[config.mk]
export PLATFORM = asap7
export DESIGN_NAME = anti_theft_ctrl
export DESIGN_NICKNAME = d
export VERILOG_FILES = /design/src/rtl/anti_theft_ctrl.sv
export SDC_FILE = /design/constraint.sdc
export NUM_CORES = 1
export LEC_CHECK = 0
export BUFFER_PORTS_ARGS = -buffer_cell BUFx2_ASAP7_75t_R
export CORE_MARGIN = 1
export CORE_UTILIZATION = 35
export CORNER = BC
export DETAILED_ROUTE_END_ITERATION = 10
export SLEW_MARGIN = 20
export SYNTH_ARGS = -nofsm -noshare
export SYNTH_HDL_FRONTEND = slang
export SYNTH_SLANG_ARGS = --single-unit
[constraint.sdc]
# times in ps, capacitances in fF
create_clock -name clock -period 681 [get_ports clock]
set_input_delay 102.15 -clock clock [delete_from_list [all_inputs] [get_ports clock]]
set_output_delay 102.15 -clock clock [all_outputs]
set_load 1 [all_outputs]
[src/rtl/anti_theft_ctrl.sv]
// Vehicle anti-theft controller: arm/entry/alarm FSM with a seconds timer,
// reprogrammable delays, siren/status indicators and a covert fuel-pump enable.
module anti_theft_ctrl #(
    parameter int NUM_DOORS = 2,
    parameter int TW        = 4,
    parameter int TICK_DIV  = 100_000_000,
    parameter int T_ARM_DEF = 6,
    parameter int T_DRV_DEF = 8,
    parameter int T_PAS_DEF = 15,
    parameter int T_ALM_DEF = 10
) (
    input  logic                 clock,
    input  logic                 reset,
    input  logic                 ignition,
    input  logic                 brake,
    input  logic                 hidden_sw,
    input  logic [NUM_DOORS-1:0] door,
    input  logic                 reprogram,
    input  logic [1:0]           param_sel,
    input  logic [TW-1:0]        param_value,
    output logic                 fuel_pump,
    output logic                 status,
    output logic                 siren,
    output logic [2:0]           state,
    output logic [TW-1:0]        timer_count,
    output logic [7:0]           alarm_events
);

    typedef enum logic [2:0] {
        ARMED       = 3'd0,
        ENTRY_DELAY = 3'd1,
        ALARM       = 3'd2,
        DISARMED    = 3'd3,
        WAIT_CLOSE  = 3'd4,
        ARM_DELAY   = 3'd5
    } state_t;

    localparam int            PW        = $clog2(TICK_DIV);
    localparam logic [PW-1:0] TICK_LAST = PW'(TICK_DIV - 1);
    localparam logic [PW-1:0] HALF_LAST = PW'(TICK_DIV / 2 - 1);
    localparam logic [1:0]    P_ARM = 2'd0, P_DRV = 2'd1, P_PAS = 2'd2, P_ALM = 2'd3;

    state_t          state_q, state_d;
    logic [TW-1:0]   timer_q, timer_d;
    logic [PW-1:0]   tpre_q, tpre_d;
    logic [PW-1:0]   spre_q, spre_d;
    logic [PW-1:0]   hpre_q, hpre_d;
    logic [TW-1:0]   param_q [4];
    logic [TW-1:0]   param_d [4];
    logic            reprog_q;
    logic            en_q, en_d;
    logic            fuel_q, fuel_d;
    logic            status_q, status_d;
    logic            siren_q, siren_d;
    logic [7:0]      events_q, events_d;

    logic tick, expired, rep_edge, any_door;

    assign tick     = (timer_q != '0) && (tpre_q == TICK_LAST);
    assign expired  = tick && (timer_q == TW'(1));
    assign rep_edge = reprogram && !reprog_q;
    assign any_door = |door;

    // NOTE: every signal gets a default before any branch so no latch is inferred.
    always_comb begin
        state_d = state_q;
        param_d = param_q;
        timer_d = timer_q;
        tpre_d  = '0;
        if (timer_q != '0) begin
            if (tick) timer_d = timer_q - 1'b1;
            else      tpre_d  = tpre_q + 1'b1;
        end
        if (rep_edge) begin
            if (param_value != '0) param_d[param_sel] = param_value;
            state_d = ARMED;
            timer_d = '0;
            tpre_d  = '0;
        end else begin
            case (state_q)
                ARMED: begin
                    if (ignition) begin
                        state_d = DISARMED;
                    end else if (any_door) begin
                        state_d = ENTRY_DELAY;
                        timer_d = door[0] ? param_q[P_DRV] : param_q[P_PAS];
                        tpre_d  = '0;
                    end
                end
                ENTRY_DELAY: begin
                    if (ignition) begin
                        state_d = DISARMED;
                        timer_d = '0;
                        tpre_d  = '0;
                    end else if (expired) begin
                        state_d = ALARM;
                        timer_d = param_q[P_ALM];
                        tpre_d  = '0;
                    end
                end
                ALARM: begin
                    if (ignition) begin
                        state_d = DISARMED;
                        timer_d = '0;
                        tpre_d  = '0;
                    end else if (any_door) begin
                        timer_d = param_q[P_ALM];
                        tpre_d  = '0;
                    end else if (expired) begin
                        state_d = ARMED;
                    end
                end
                DISARMED: begin
                    if (!ignition && door[0]) state_d = WAIT_CLOSE;
                end
                WAIT_CLOSE: begin
                    if (ignition) begin
                        state_d = DISARMED;
                    end else if (!any_door) begin
                        state_d = ARM_DELAY;
                        timer_d = param_q[P_ARM];
                        tpre_d  = '0;
                    end
                end
                ARM_DELAY: begin
                    if (ignition || any_door) begin
                        state_d = ignition ? DISARMED : WAIT_CLOSE;
                        timer_d = '0;
                        tpre_d  = '0;
                    end else if (expired) begin
                        state_d = ARMED;
                    end
                end
                default: state_d = ARMED;
            endcase
        end
    end

    // Indicators follow the next state so they change on the same edge as the FSM.
    always_comb begin
        status_d = 1'b0;
        spre_d   = '0;
        siren_d  = 1'b0;
        hpre_d   = '0;
        events_d = events_q;
        case (state_d)
            ARMED: begin
                if (state_q == ARMED) begin
                    if (spre_q == TICK_LAST) begin
                        status_d = ~status_q;
                    end else begin
                        status_d = status_q;
                        spre_d   = spre_q + 1'b1;
                    end
                end
            end
            ENTRY_DELAY, ALARM: status_d = 1'b1;
            default: status_d = 1'b0;
        endcase
        if (state_d == ALARM) begin
            if (state_q != ALARM) begin
                siren_d = 1'b1;
                if (events_q != 8'hFF) events_d = events_q + 1'b1;
            end else if (hpre_q == HALF_LAST) begin
                siren_d = ~siren_q;
            end else begin
                siren_d = siren_q;
                hpre_d  = hpre_q + 1'b1;
            end
        end
        en_d   = ignition && (en_q || (brake && hidden_sw));
        fuel_d = en_d;
    end

    always_ff @(posedge clock or negedge reset) begin
        if (!reset) begin
            state_q    <= ARMED;
            timer_q    <= '0;
            tpre_q     <= '0;
            spre_q     <= '0;
            hpre_q     <= '0;
            // NOTE: the parameter array is a handful of flops, not RAM, so it takes reset defaults.
            param_q[0] <= TW'(T_ARM_DEF);
            param_q[1] <= TW'(T_DRV_DEF);
            param_q[2] <= TW'(T_PAS_DEF);
            param_q[3] <= TW'(T_ALM_DEF);
            reprog_q   <= 1'b0;
            en_q       <= 1'b0;
            fuel_q     <= 1'b0;
            status_q   <= 1'b0;
            siren_q    <= 1'b0;
            events_q   <= '0;
        end else begin
            state_q  <= state_d;
            timer_q  <= timer_d;
            tpre_q   <= tpre_d;
            spre_q   <= spre_d;
            hpre_q   <= hpre_d;
            param_q  <= param_d;
            reprog_q <= reprogram;
            en_q     <= en_d;
            fuel_q   <= fuel_d;
            status_q <= status_d;
            siren_q  <= siren_d;
            events_q <= events_d;
        end
    end

    assign state        = state_q;
    assign timer_count  = timer_q;
    assign alarm_events = events_q;
    assign fuel_pump    = fuel_q;
    assign status       = status_q;
    assign siren        = siren_q;

endmodule

# == After elaboration in Yosys (flattened, before gate mapping) ==
# Cells that the tools add are included.
# op_classes
n_eq_ne,15
shift,0
order_cmp,2
mul,0
n_reduce_logical,19
n_addsub,5
bitwise,3
div_mod_pow,0
n_mux,55
# ops
cell,n
27-bit two-way mux,17
27-bit case mux with 5 select lines,1
"27-bit by 1-bit adder with 27-bit output, second input constant",3
4-bit two-way mux,14
"27-bit == test, second input constant",2
3-bit two-way mux,13
"27-bit by 26-bit == test with 1-bit output, second input constant",1
4-bit case mux with 5 select lines,1
3-bit case mux with 6 select lines,1
16-bit bitwise mux,1
"3-bit by 2-bit == test with 1-bit output, second input constant",3
"8-bit by 1-bit adder with 8-bit output, second input constant",1
4-bit demux with 2-bit select,1
"8-bit inequality test, second input constant",1
4-bit nonzero test,2
1-bit logical AND,7
"3-bit by 1-bit == test with 1-bit output, second input constant",2
"3-bit == test, second input constant",2
3-bit logical NOT,2
1-bit two-way mux,5
"4-bit by 1-bit == test with 1-bit output, second input constant",1
2-bit OR reduction,2
"4-bit by 1-bit subtractor with 4-bit output, second input constant",1
"3-bit >= comparator, second input constant",1
other kinds (11),14
# totals
out_inout_bits,18
memories,0
reg_bits,116
mem_bits_ro,0
latchBits,0
inputBits,14
ramBits,0

# == Longest topological paths before layout ==
# Gate-level depths: netlist of run 1.
# logic_depth
depth_word,11
mapped_depth,11

# == Worst setup path before layout of run 1 ==
# Ideal clock, no wire load.
# synth_path
path_type,register -> register
startpoint,register spre_q[0]
endpoint,register spre_q[25]
arrival_time_ps,314.3
synth_period_minus_slack_ps,328.9
stages_incl_launch_ff,10
setup_time_ps,14.6
slack_ps,352.1
path_cell_list,DFFASRHQNx1 OR5x1 OR4x1 BUFx3 OR5x1 OR5x1 OR3x1 OR2x2 XOR2x2 AND2x2
# synth_between
elab_chain_len,4
word_cells_on_any_way,5
# synth_lines
item,line,rtl
"start, declared",46,"logic [PW-1:0] spre_q, spre_d;"
"start signal, assigned",197,spre_q <= spre_d;
27-bit by 1-bit adder with 27-bit output / 27-bit == test (equally long branches),"153, 149",
27-bit two-way mux *,149,if (spre_q == TICK_LAST) begin
27-bit two-way mux *,148,if (state_q == ARMED) begin
27-bit two-way mux *,146,case (state_d)
named net spre_d[25],46,
# Mark *: on every way through the listed nets, which the timed path passes. The rest lies on a longest branch.
# A chain may end at the register's enable or synchronous reset.

# == Final worst setup path of run 1 ==
# layout_path
startpoint,register tpre_q[0]
endpoint,register spre_q[22]
# layout_between
elab_chain_len,10
word_cells_on_any_way,13
# layout_lines
item,line,rtl
"start, declared",45,"logic [PW-1:0] tpre_q, tpre_d;"
"start signal, assigned",196,tpre_q <= tpre_d;
27-bit == test *,59,assign tick = (timer_q != '0) && (tpre_q == TICK_LAST);
1-bit logical AND *,59,
1-bit logical AND *,60,assign expired = tick && (timer_q == TW'(1));
3-bit two-way mux,"109, 130",
3-bit two-way mux,106,end else if (any_door) begin
3-bit two-way mux,102,if (ignition) begin
3-bit case mux with 6 select lines *,80,case (state_q)
3-bit two-way mux *,74,if (rep_edge) begin
3-bit logical NOT *,146,
27-bit two-way mux *,146,
named net spre_d[22],46,
# Marks and branches as above.

==> results of run 1 <==
-- logic make-up after synthesis --
group | count (synthesis)
simple gates | 301
flops | 116
compound gates | 84
buf+inv | 62
xor+xnor | 24
other cells | 1
-- sequential cells by signal, summed over array words and instances, names as in the netlist --
name	count
alarm_events	8
fuel_pump	1
hpre_q	27
param_q	16
reprog_q	1
siren	1
spre_q	27
state	3
status	1
timer_count	4
tpre_q	27
-- critical path, delay by kind of cell (launching register included) --
kind | cells | cell delay, ps
and+or+nand+nor | 6 | 241
DFF | 1 | 54
AOI/OAI and AO/OA | 2 | 39
-- worst max path at each step --
stage               from          to  depth (start not counted)
2_1_floorplan  spre_q[0]  spre_q[25]                          9
3_3_place_gp     door[0]   hpre_q[8]                          9
3_5_place_dp     door[0]   hpre_q[8]                          9
4_1_cts        tpre_q[0]   spre_q[9]                          8
5_1_grt        tpre_q[0]  spre_q[17]                          8
6_report       tpre_q[0]  spre_q[22]                          8
-- area by class of cell --
class                   instances  area, um2  area share, %
multi-input cells             409       40.4           39.6
repair buffers                 32       2.36           2.31
clock inverters                10      0.860          0.842
inverters                      42       1.84           1.80
well taps                     116       3.38           3.31
tie cells                     116       5.07           4.97
clock buffers                  22       4.26           4.17
flip-flops and latches        116       44.0           43.0
-- placed cells by master, fill, tap and decap left out, types with 3 or more instances in the layout --
cell type / instances
OR5x1: 14
INVx5: 3
OR2x2: 35
DFFASRHQNx1: 116
OAI21x1: 21
TIEHIx1: 116
OA211x2: 3
INVx1: 42
OR4x1: 16
AND3x1: 70
OA222x2: 4
AO21x1: 30
BUFx10: 16
XNOR2x2: 10
BUFx2: 31
OA21x2: 14
NAND2x1: 50
AND5x1: 5
AOI21x1: 7
AND4x1: 11
INVx3: 4
NOR2x1: 25
INVx4: 3
XOR2x2: 13
OR3x1: 37
AND2x2: 34
-- power groups by stage --
stage	Combinational, mW	Clock [mW]	Sequential [mW]
final	0.167	0.301	0.229
after global routing	0.175	0.312	0.231
after CTS	0.167	0.304	0.229
after detailed placement	0.167	0	0.233
after global placement	0.167	0	0.233
after floorplan	0.142	0	0.224
-- through the flow --
step	util, %	hold slack, ps
finish	41.4	42.0
global route	41.4	38.6
CTS	41.4	40.6
detailed placement	39.3	42.4
global placement	39.3	41.8
floorplan	-	39.0
-- per-layer routing --
metal,up-vias,part of all wire [%],global-route usage [%]
M1,2214,-,-
M2,3343,43,14.1
M3,211,50,11.6
M4,39,5.6,1.83
M5,0,2.0,1.56
M6,0,0,0
M7,-,0,0
==> metrics.md, run 1 <==
| Metric | Value |
|---|---|
| M4 routed WL | `86 um` |
| IO Pins | `32` |
| Slew Limit Fails | `0` |
| Critical-path cell list | `OR5x1 -> OR3x1 -> NOR2x1 -> NAND2x1 -> AOI22x1 -> AO21x1 -> AND4x1 -> AND3x1` |
| R2R setup slack | `316 ps` |
| Die area | `318 um2` |
| Fmax | `2740 MHz` |
| P per Cell Area | `6820 nW/um2` |
| Starting Density | `35.5%` |
| TritonCTS clock tree | `done` |
| Detailed-routed wire length on M3 | `760 um` |
| First-pass GRT wire length | `2520 um` |
| Num rows | `58` |
| FF+latch count, synth | `116` |
| Cell area after layout | `102 um2` |
| Via density | `6.73` |
| Worst slew pin tran | `165 ps` |
| Synth top area share | `50.1%` |
| Combinational Power Share | `23.9%` |
| Top-count cell post-synth | `DFFASRHQNx1` |
| Worst r2r dst | `spre_q[22]` |
| Skew final | `6.95 ps` |
| Final net count | `748` |
| CTS Buf Count | `17` |
| Required @ worst endpoint | `726 ps` |
| Grt total ovfl | `0` |
| DR iter-0 viols | `178` |
| Sw Pwr | `0.233 mW` |
| Post-synthesis cell area | `87.8 um2` |
| Largest family of logic cells by synthesized area | `simple AND/OR/NAND/NOR gates` |
| Synthesized netlist cell count | `588` |
| Status | `completed` |
| XOR/XNOR Fraction of Synth Area | `4.40%` |
| RSZ-0062 raised after global routing | `false` |
| Final hold violation count | `0` |
| Core Area | `247 um2` |
| Port Buffer Count | `31` |
| DP Cell Count | `831` |
| Worst-skew pair later-pin latency | `64 ps` |
| Root Driver | `BUFx4` |
| Total number of H-tree levels | `4` |
| Period utilization | `53.7%` |
| Setup_tns | `0 ps` |
| Worst vdd ir | `2.69 mV` |
| Netlist cell types | `30` |
| Via count | `5,807` |
| Routed WL | `1530 um` |
| Tot GR Track Use | `5.93%` |
| Cell Area, Placed | `97.1 um2` |
| Gates resized, CTS repair | `0` |
| Slew HR | `48.4%` |
| Simple-Gate Fraction of Synth Area | `31.3%` |
| CP arrival | `410 ps` |
| LEAKAGE | `46.8 nW` |
| Total power draw | `0.697 mW` |
| Slowest cell on crit path | `AND4x1` |
| CTS sink count | `116` |
| Vias in the first global route | `5,359` |
| Cell-internal power | `0.464 mW` |
| Post-Synthesis Mean Instance Area | `0.149 um2` |
| CP Launch Type | `flip-flop` |
| Top_reg_cell synth | `DFFASRHQNx1` |
| Setup Fix Bufs, Post-CTS | `0` |
| Pin count of the biggest net entering global routing | `61` |
| Compound-cell area share of the yosys netlist | `10.3%` |
| Largest area contributor in the netlist | `DFFASRHQNx1` |
| Setup crit end kind | `flip-flop` |
| Worst Slack Setup Final | `316 ps` |
| Drt drc | `0` |
| Fillcell total | `1,231` |
| Die H | `17.8 um` |
| Hold Path Origin | `reprogram` |
| Register area share after synthesis | `50.1%` |
| Crit path kind | `flip-flop to flip-flop` |
| Wire per inst | `1.77 um` |
| Reg-to-reg startpoint | `tpre_q[0]` |
| Sw frac | `33.4%` |
| Final ANT Viol Nets | `0` |
| Fraction of layout cells with a size suffix above 1 | `24.0%` |
| Worst hold stages | `1` |
| M2 Routed Length | `649 um` |
| Hold/Removal Path Class | `primary input to flip-flop` |
| Worst R2R Path Depth | `8` |
| Clk pwr share | `43.2%` |
| Max cap viols | `0` |
| Setup WS pre-CTS | `319 ps` |
| Die Span X | `17.8 um` |
| Adder-Cell Fraction of Synth Area | `0%` |
| Antenna cells | `0` |
| TritonRoute pass-1 iters | `4` |
| Dominant cells by area after synthesis | `DFFASRHQNx1 50%, AND3x1 7.0%, NAND2x1 5.0%` |
| Sequential power share | `32.9%` |
| Routability Congestion | `0.544` |
| CP Max Fanout | `27` |
| Synth-to-Final Area Change | `16.4%` |
| Syn. warnings | `1` |
| Top post-synthesis cells by count | `116 x DFFASRHQNx1, 70 x AND3x1, 50 x NAND2x1` |
| Hold Buf Count CTS | `0` |
| Hold EP | `reprog_q` |
| # setup viols final | `0` |
| Clk pin slew, worst setup/hold paths | `12 ps` |
| Async S/R FF share, synth | `100%` |
| Tmin final | `365 ps` |
| Max incr delay on CP | `76 ps` |
| Final HPWL DP | `1060 um` |
| Clock Tree Buf Depth | `2` |
| Final cell count without fillers | `863` |
(Power assumes the default switching activity.)
==> run 2: changes to the inputs <==
clock period = 355 ps   (was 681 ps; I/O delays follow)
==> run 2 against run 1 <==
  * Clock skew decreased by 0.46 ps
  * Via count increased by 0.46%
  * First-iteration DRC count decreased by 32%
  * Worst hold slack got worse by 36 ps
  * Sequential power increased by 91%
  * Final area increased by 1.9%
  * Core utilization increased by 0.77 points
  * Power increased by 93%
==> metrics.md, run 2 (synthesis gave the netlist of run 1 again) <==
| Metric | Value |
|---|---|
| CTS sink count | `116` |
| Via count | `5,834` |
| Tot GR Track Use | `5.91%` |
| Pin count of the biggest net entering global routing | `67` |
| Setup WS pre-CTS | `31.9 ps` |
| Required @ worst endpoint | `402 ps` |
| Vias in the first global route | `5,439` |
| Final HPWL DP | `1060 um` |
| CTS Buf Count | `17` |
| Cell area after layout | `104 um2` |
| Largest regs | `hpre_q x27, spre_q x27, tpre_q x27` |
| Die Span X | `17.8 um` |
| Most frequent cells in the layout | `116 x DFFASRHQNx1, 116 x TIEHIx1, 70 x AND3x1, 50 x NAND2x1, 42 x INVx1` |
| Starting Density | `35.5%` |
| Routed WL | `1520 um` |
| Status | `completed` |
| Drt drc | `0` |
| Gates resized, CTS repair | `0` |
| M2 Routed Length | `617 um` |
| Detailed-routed wire length on M3 | `770 um` |
| Routability Congestion | `0.558` |
| Synth-to-Final Area Change | `18.6%` |
| Total power draw | `1.35 mW` |
| Clock Tree Buf Depth | `2` |
| IO Pins | `32` |
| First-pass GRT wire length | `2510 um` |
| Grt total ovfl | `0` |
| CP Launch Type | `flip-flop` |
| P per Cell Area | `12,900 nW/um2` |
| Num rows | `58` |
| Slew Limit Fails | `0` |
| Slew HR | `41.0%` |
| Core Area | `247 um2` |
| Worst vdd ir | `5.19 mV` |
| DR iter-0 viols | `121` |
| Final hold violation count | `0` |
| Top Metal Used | `M5` |
| Hold WS | `6.05 ps` |
| Fraction of layout cells with a size suffix above 1 | `24.9%` |
| Port Buffer Count | `31` |
| Antenna cells | `0` |
| Total number of H-tree levels | `4` |
| Worst-skew pair later-pin latency | `64 ps` |
| Hold/Removal Path Class | `primary input to flip-flop` |
| Worst slew pin tran | `189 ps` |
| Worst Slack Setup Final | `28.0 ps` |
| Tmin final | `327 ps` |
| Cell Area, Placed | `97.8 um2` |
| Via density | `6.69` |
| TritonRoute pass-1 iters | `5` |
| Root Driver | `BUFx4` |
| Die H | `17.8 um` |
| Final net count | `757` |
| CP arrival | `374 ps` |
| # setup viols final | `0` |
| TritonCTS clock tree | `done` |
| Die area | `318 um2` |
| Fmax | `3060 MHz` |
| Wire per inst | `1.75 um` |
| Max cap viols | `0` |
| Skew final | `6.50 ps` |
| Crit path kind | `flip-flop to flip-flop` |
| Period utilization | `92.1%` |
| Setup_tns | `0 ps` |
| M4 routed WL | `100 um` |
| LEAKAGE | `47.9 nW` |
| Clk pin slew, worst setup/hold paths | `14 ps` |
| RSZ-0062 raised after global routing | `false` |
| CP Max Fanout | `5` |
| Final ANT Viol Nets | `0` |
| Setup crit end kind | `flip-flop` |
-- run 2: changes by cell type in the layout (fill, tap and decap cells not counted), sizes merged --
cell and change:
INV -2, BUF +6, CKINVDC +5
-- run 2: layout make-up --
class                   instances  area [um2]
inverters                      42        1.84
flip-flops and latches        116        44.0
clock inverters                13        2.35
multi-input cells             409        40.4
tie cells                     116        5.07
repair buffers                 41        3.19
clock buffers                  19        3.83
fillers                      1267         143
well taps                     116        3.38
-- run 2: critical path, cell delays in order (launching register included) --
cell and delay (ps):
DFFASRHQNx1 52, OR5x1 46, OR5x1 36, OR5x1 43
OR3x2 32, OR5x1 44, OR3x1 29, XNOR2x1 11
AND2x4 15
-- run 2: worst paths after layout --
kind                                 start               to  slack [ps]  depth (start not counted)
setup / recovery                 tpre_q[1]       tpre_q[26]          28                          8
hold / removal                   reprogram         reprog_q           6                          2
setup reg to reg                 tpre_q[1]       tpre_q[26]          28                          8
hold reg to reg            alarm_events[7]  alarm_events[7]          43                          1
max in group asynchronous            reset       tpre_q[10]         249                          2
min in group asynchronous            reset        hpre_q[9]           9                          1
-- run 2: timing repair --
action / CTS / global route
endpoints found under the hold margin: 1 / 0
hold buffers: 1 / 0
setup buffers: 0 / 0
setup endpoints to repair: 0 / 0
-- run 2: stage by stage --
| stage | cells | util (%) |
|---|---|---|
| 6_report | 872 | 42.2 |
| 5_1_grt | 872 | 42.2 |
| 4_1_cts | 872 | 42.2 |
| 3_5_place_dp | 839 | 39.6 |
| 3_3_place_gp | 839 | 39.6 |
| 2_1_floorplan | 703 | - |
-- run 2: report_power, final --
part | leakage [nW] | total (mW) | internal, mW | switching (mW)
sequential | 12.1 | 0.437 | 0.382 | 0.0541
clock | 4.70 | 0.583 | 0.331 | 0.252
combinational | 31.1 | 0.327 | 0.162 | 0.165
total | 47.9 | 1.35 | 0.876 | 0.471
-- run 2: routing by layer --
metal | up-vias | track usage [%]
M1 | 2232 | -
M2 | 3356 | 13.6
M3 | 208 | 11.9
M4 | 38 | 1.84
M5 | 0 | 1.61
M6 | 0 | 0
M7 | - | 0
==> run 3: changes to the inputs <==
CORE_UTILIZATION = 62   (was 35)
PLACE_DENSITY = 0.82   (was not set)
==> run 3 against run 2 <==
  * Core utilization is 32 points higher
  * Flip-flop and latch count stayed put
  * Combinational power is 1% lower
  * Final area is 1.8% lower
  * Final cell count is 3.3% lower
  * Wire length is 3.1% lower
==> metrics.md, run 3 (synthesis gave the netlist of run 1 again) <==
| Metric | Value |
|---|---|
| Worst Slack Setup Final | `24.2 ps` |
| Setup crit end kind | `flip-flop` |
| Root Driver | `BUFx4` |
| Synth-to-Final Area Change | `16.4%` |
| Period utilization | `93.2%` |
| Slew HR | `48.2%` |
| # setup viols final | `0` |
| M2 Routed Length | `516 um` |
| Final net count | `758` |
| Slew Limit Fails | `0` |
| Antenna cells | `0` |
| CP Launch Type | `flip-flop` |
| RSZ-0062 raised after global routing | `false` |
| CP arrival | `377 ps` |
| Most frequent cells in the layout | `116 x DFFASRHQNx1, 116 x TIEHIx1, 70 x AND3x1, 50 x NAND2x1, 42 x INVx1` |
| Pin count of the biggest net entering global routing | `43` |
| Setup Fix Bufs, Post-CTS | `0` |
| Via density | `7.03` |
| Starting Density | `63.9%` |
| TritonRoute pass-1 iters | `4` |
| Routed WL | `1480 um` |
| CTS Buf Count | `17` |
| Tot GR Track Use | `9.75%` |
| Die Span X | `13.9 um` |
| M4 routed WL | `131 um` |
| Most frequent cell on the critical path | `OR5x1` |
| Final hold violation count | `0` |
| Wire per inst | `1.75 um` |
| Core Area | `137 um2` |
| CP Max Fanout | `5` |
| Critical-path cell list | `OR5x1 -> OR5x1 -> OR5x1 -> OR3x2 -> OR5x1 -> OR3x1 -> XNOR2x1 -> AND2x4` |
| Worst slew pin tran | `166 ps` |
| Clk pin slew, worst setup/hold paths | `11 ps` |
| CTS sink count | `116` |
| Final core utilization | `74.4%` |
| Detailed-routed wire length on M3 | `800 um` |
| Status | `completed` |
| First-pass GRT wire length | `2500 um` |
| Fraction of layout cells with a size suffix above 1 | `25.0%` |
| Max incr delay on CP | `54 ps` |
| DR iter-0 viols | `158` |
| Skew final | `4.51 ps` |
| Die H | `13.9 um` |
| P per Cell Area | `13,100 nW/um2` |
| Final HPWL DP | `1100 um` |
| Worst vdd ir | `5.97 mV` |
| Routability Congestion | `0.530` |
| Via count | `5,926` |
| Crit path kind | `flip-flop to flip-flop` |
| Drt drc | `0` |
| Slowest cell on crit path | `DFFASRHQNx1` |
| Clock Tree Buf Depth | `2` |
| Grt total ovfl | `0` |
| Hold WS | `6.96 ps` |
| IO Pins | `32` |
| Total number of H-tree levels | `4` |
| LEAKAGE | `47.8 nW` |
| Final ANT Viol Nets | `0` |
| Worst-skew pair later-pin latency | `62 ps` |
| Num rows | `43` |
| Tmin final | `331 ps` |
| Hold Buf Count CTS | `1` |
| Fmax | `3020 MHz` |
| Hold/Removal Path Class | `primary input to flip-flop` |
| Port Buffer Count | `31` |
| Largest regs | `hpre_q x27, spre_q x27, tpre_q x27` |
| Gates resized, CTS repair | `0` |
| Die area | `193 um2` |
| Vias in the first global route | `5,500` |
| Setup WS pre-CTS | `31.0 ps` |
| Max cap viols | `0` |
| TritonCTS clock tree | `done` |
| Required @ worst endpoint | `401 ps` |
| Setup_tns | `0 ps` |
-- run 3: worst max-delay path: cells and delay by family (launching register included) --
| kind | cells | cell delay (ps) |
|---|---|---|
| flops | 1 | 54 |
| xor+xnor | 1 | 12 |
| simple gates | 7 | 246 |
-- run 3: layout make-up --
cell class / count / area (um2)
well taps: 86 / 2.51
flip-flops and latches: 116 / 44.0
fillers: 699 / 35.1
clock buffers: 22 / 4.32
multi-input cells: 409 / 40.4
clock inverters: 10 / 0.831
tie cells: 116 / 5.07
inverters: 42 / 1.84
repair buffers: 42 / 3.21
-- run 3: where the power goes --
group          internal [mW]  total [mW]  switching [mW]  leakage (nW)
Sequential             0.383       0.440          0.0572          12.1
Combinational          0.160       0.323           0.163          31.0
Clock                  0.354       0.574           0.220          4.69
-- run 3: through the flow --
step,area [um2],instances,power (mW)
6_report,102,843,1.34
5_1_grt,102,843,1.38
4_1_cts,102,843,1.34
3_5_place_dp,97.0,810,0.768
3_3_place_gp,97.0,810,0.762
2_1_floorplan,92.8,703,0.701
-- run 3: worst paths after layout --
| kind | start | to | slack, ps | cells past startpoint |
|---|---|---|---|---|
| max reg2reg | tpre_q[0] | tpre_q[26] | 24 | 8 |
| max in group asynchronous | reset | hpre_q[21] | 251 | 2 |
| min in group asynchronous | reset | spre_q[10] | 15 | 1 |
| min reg2reg | status | status | 41 | 1 |
| max | tpre_q[0] | tpre_q[26] | 24 | 8 |
| min | reprogram | reprog_q | 7 | 2 |
-- run 3: routing by layer --
layer / vias to the layer above / part of all wire (%) / global-route usage [%]
M1: 2234 / - / -
M2: 3294 / 35 / 21.5
M3: 356 / 54 / 20.4
M4: 42 / 8.9 / 3.51
M5: 0 / 1.8 / 2.44
M6: 0 / 0 / 0
M7: - / 0 / 0
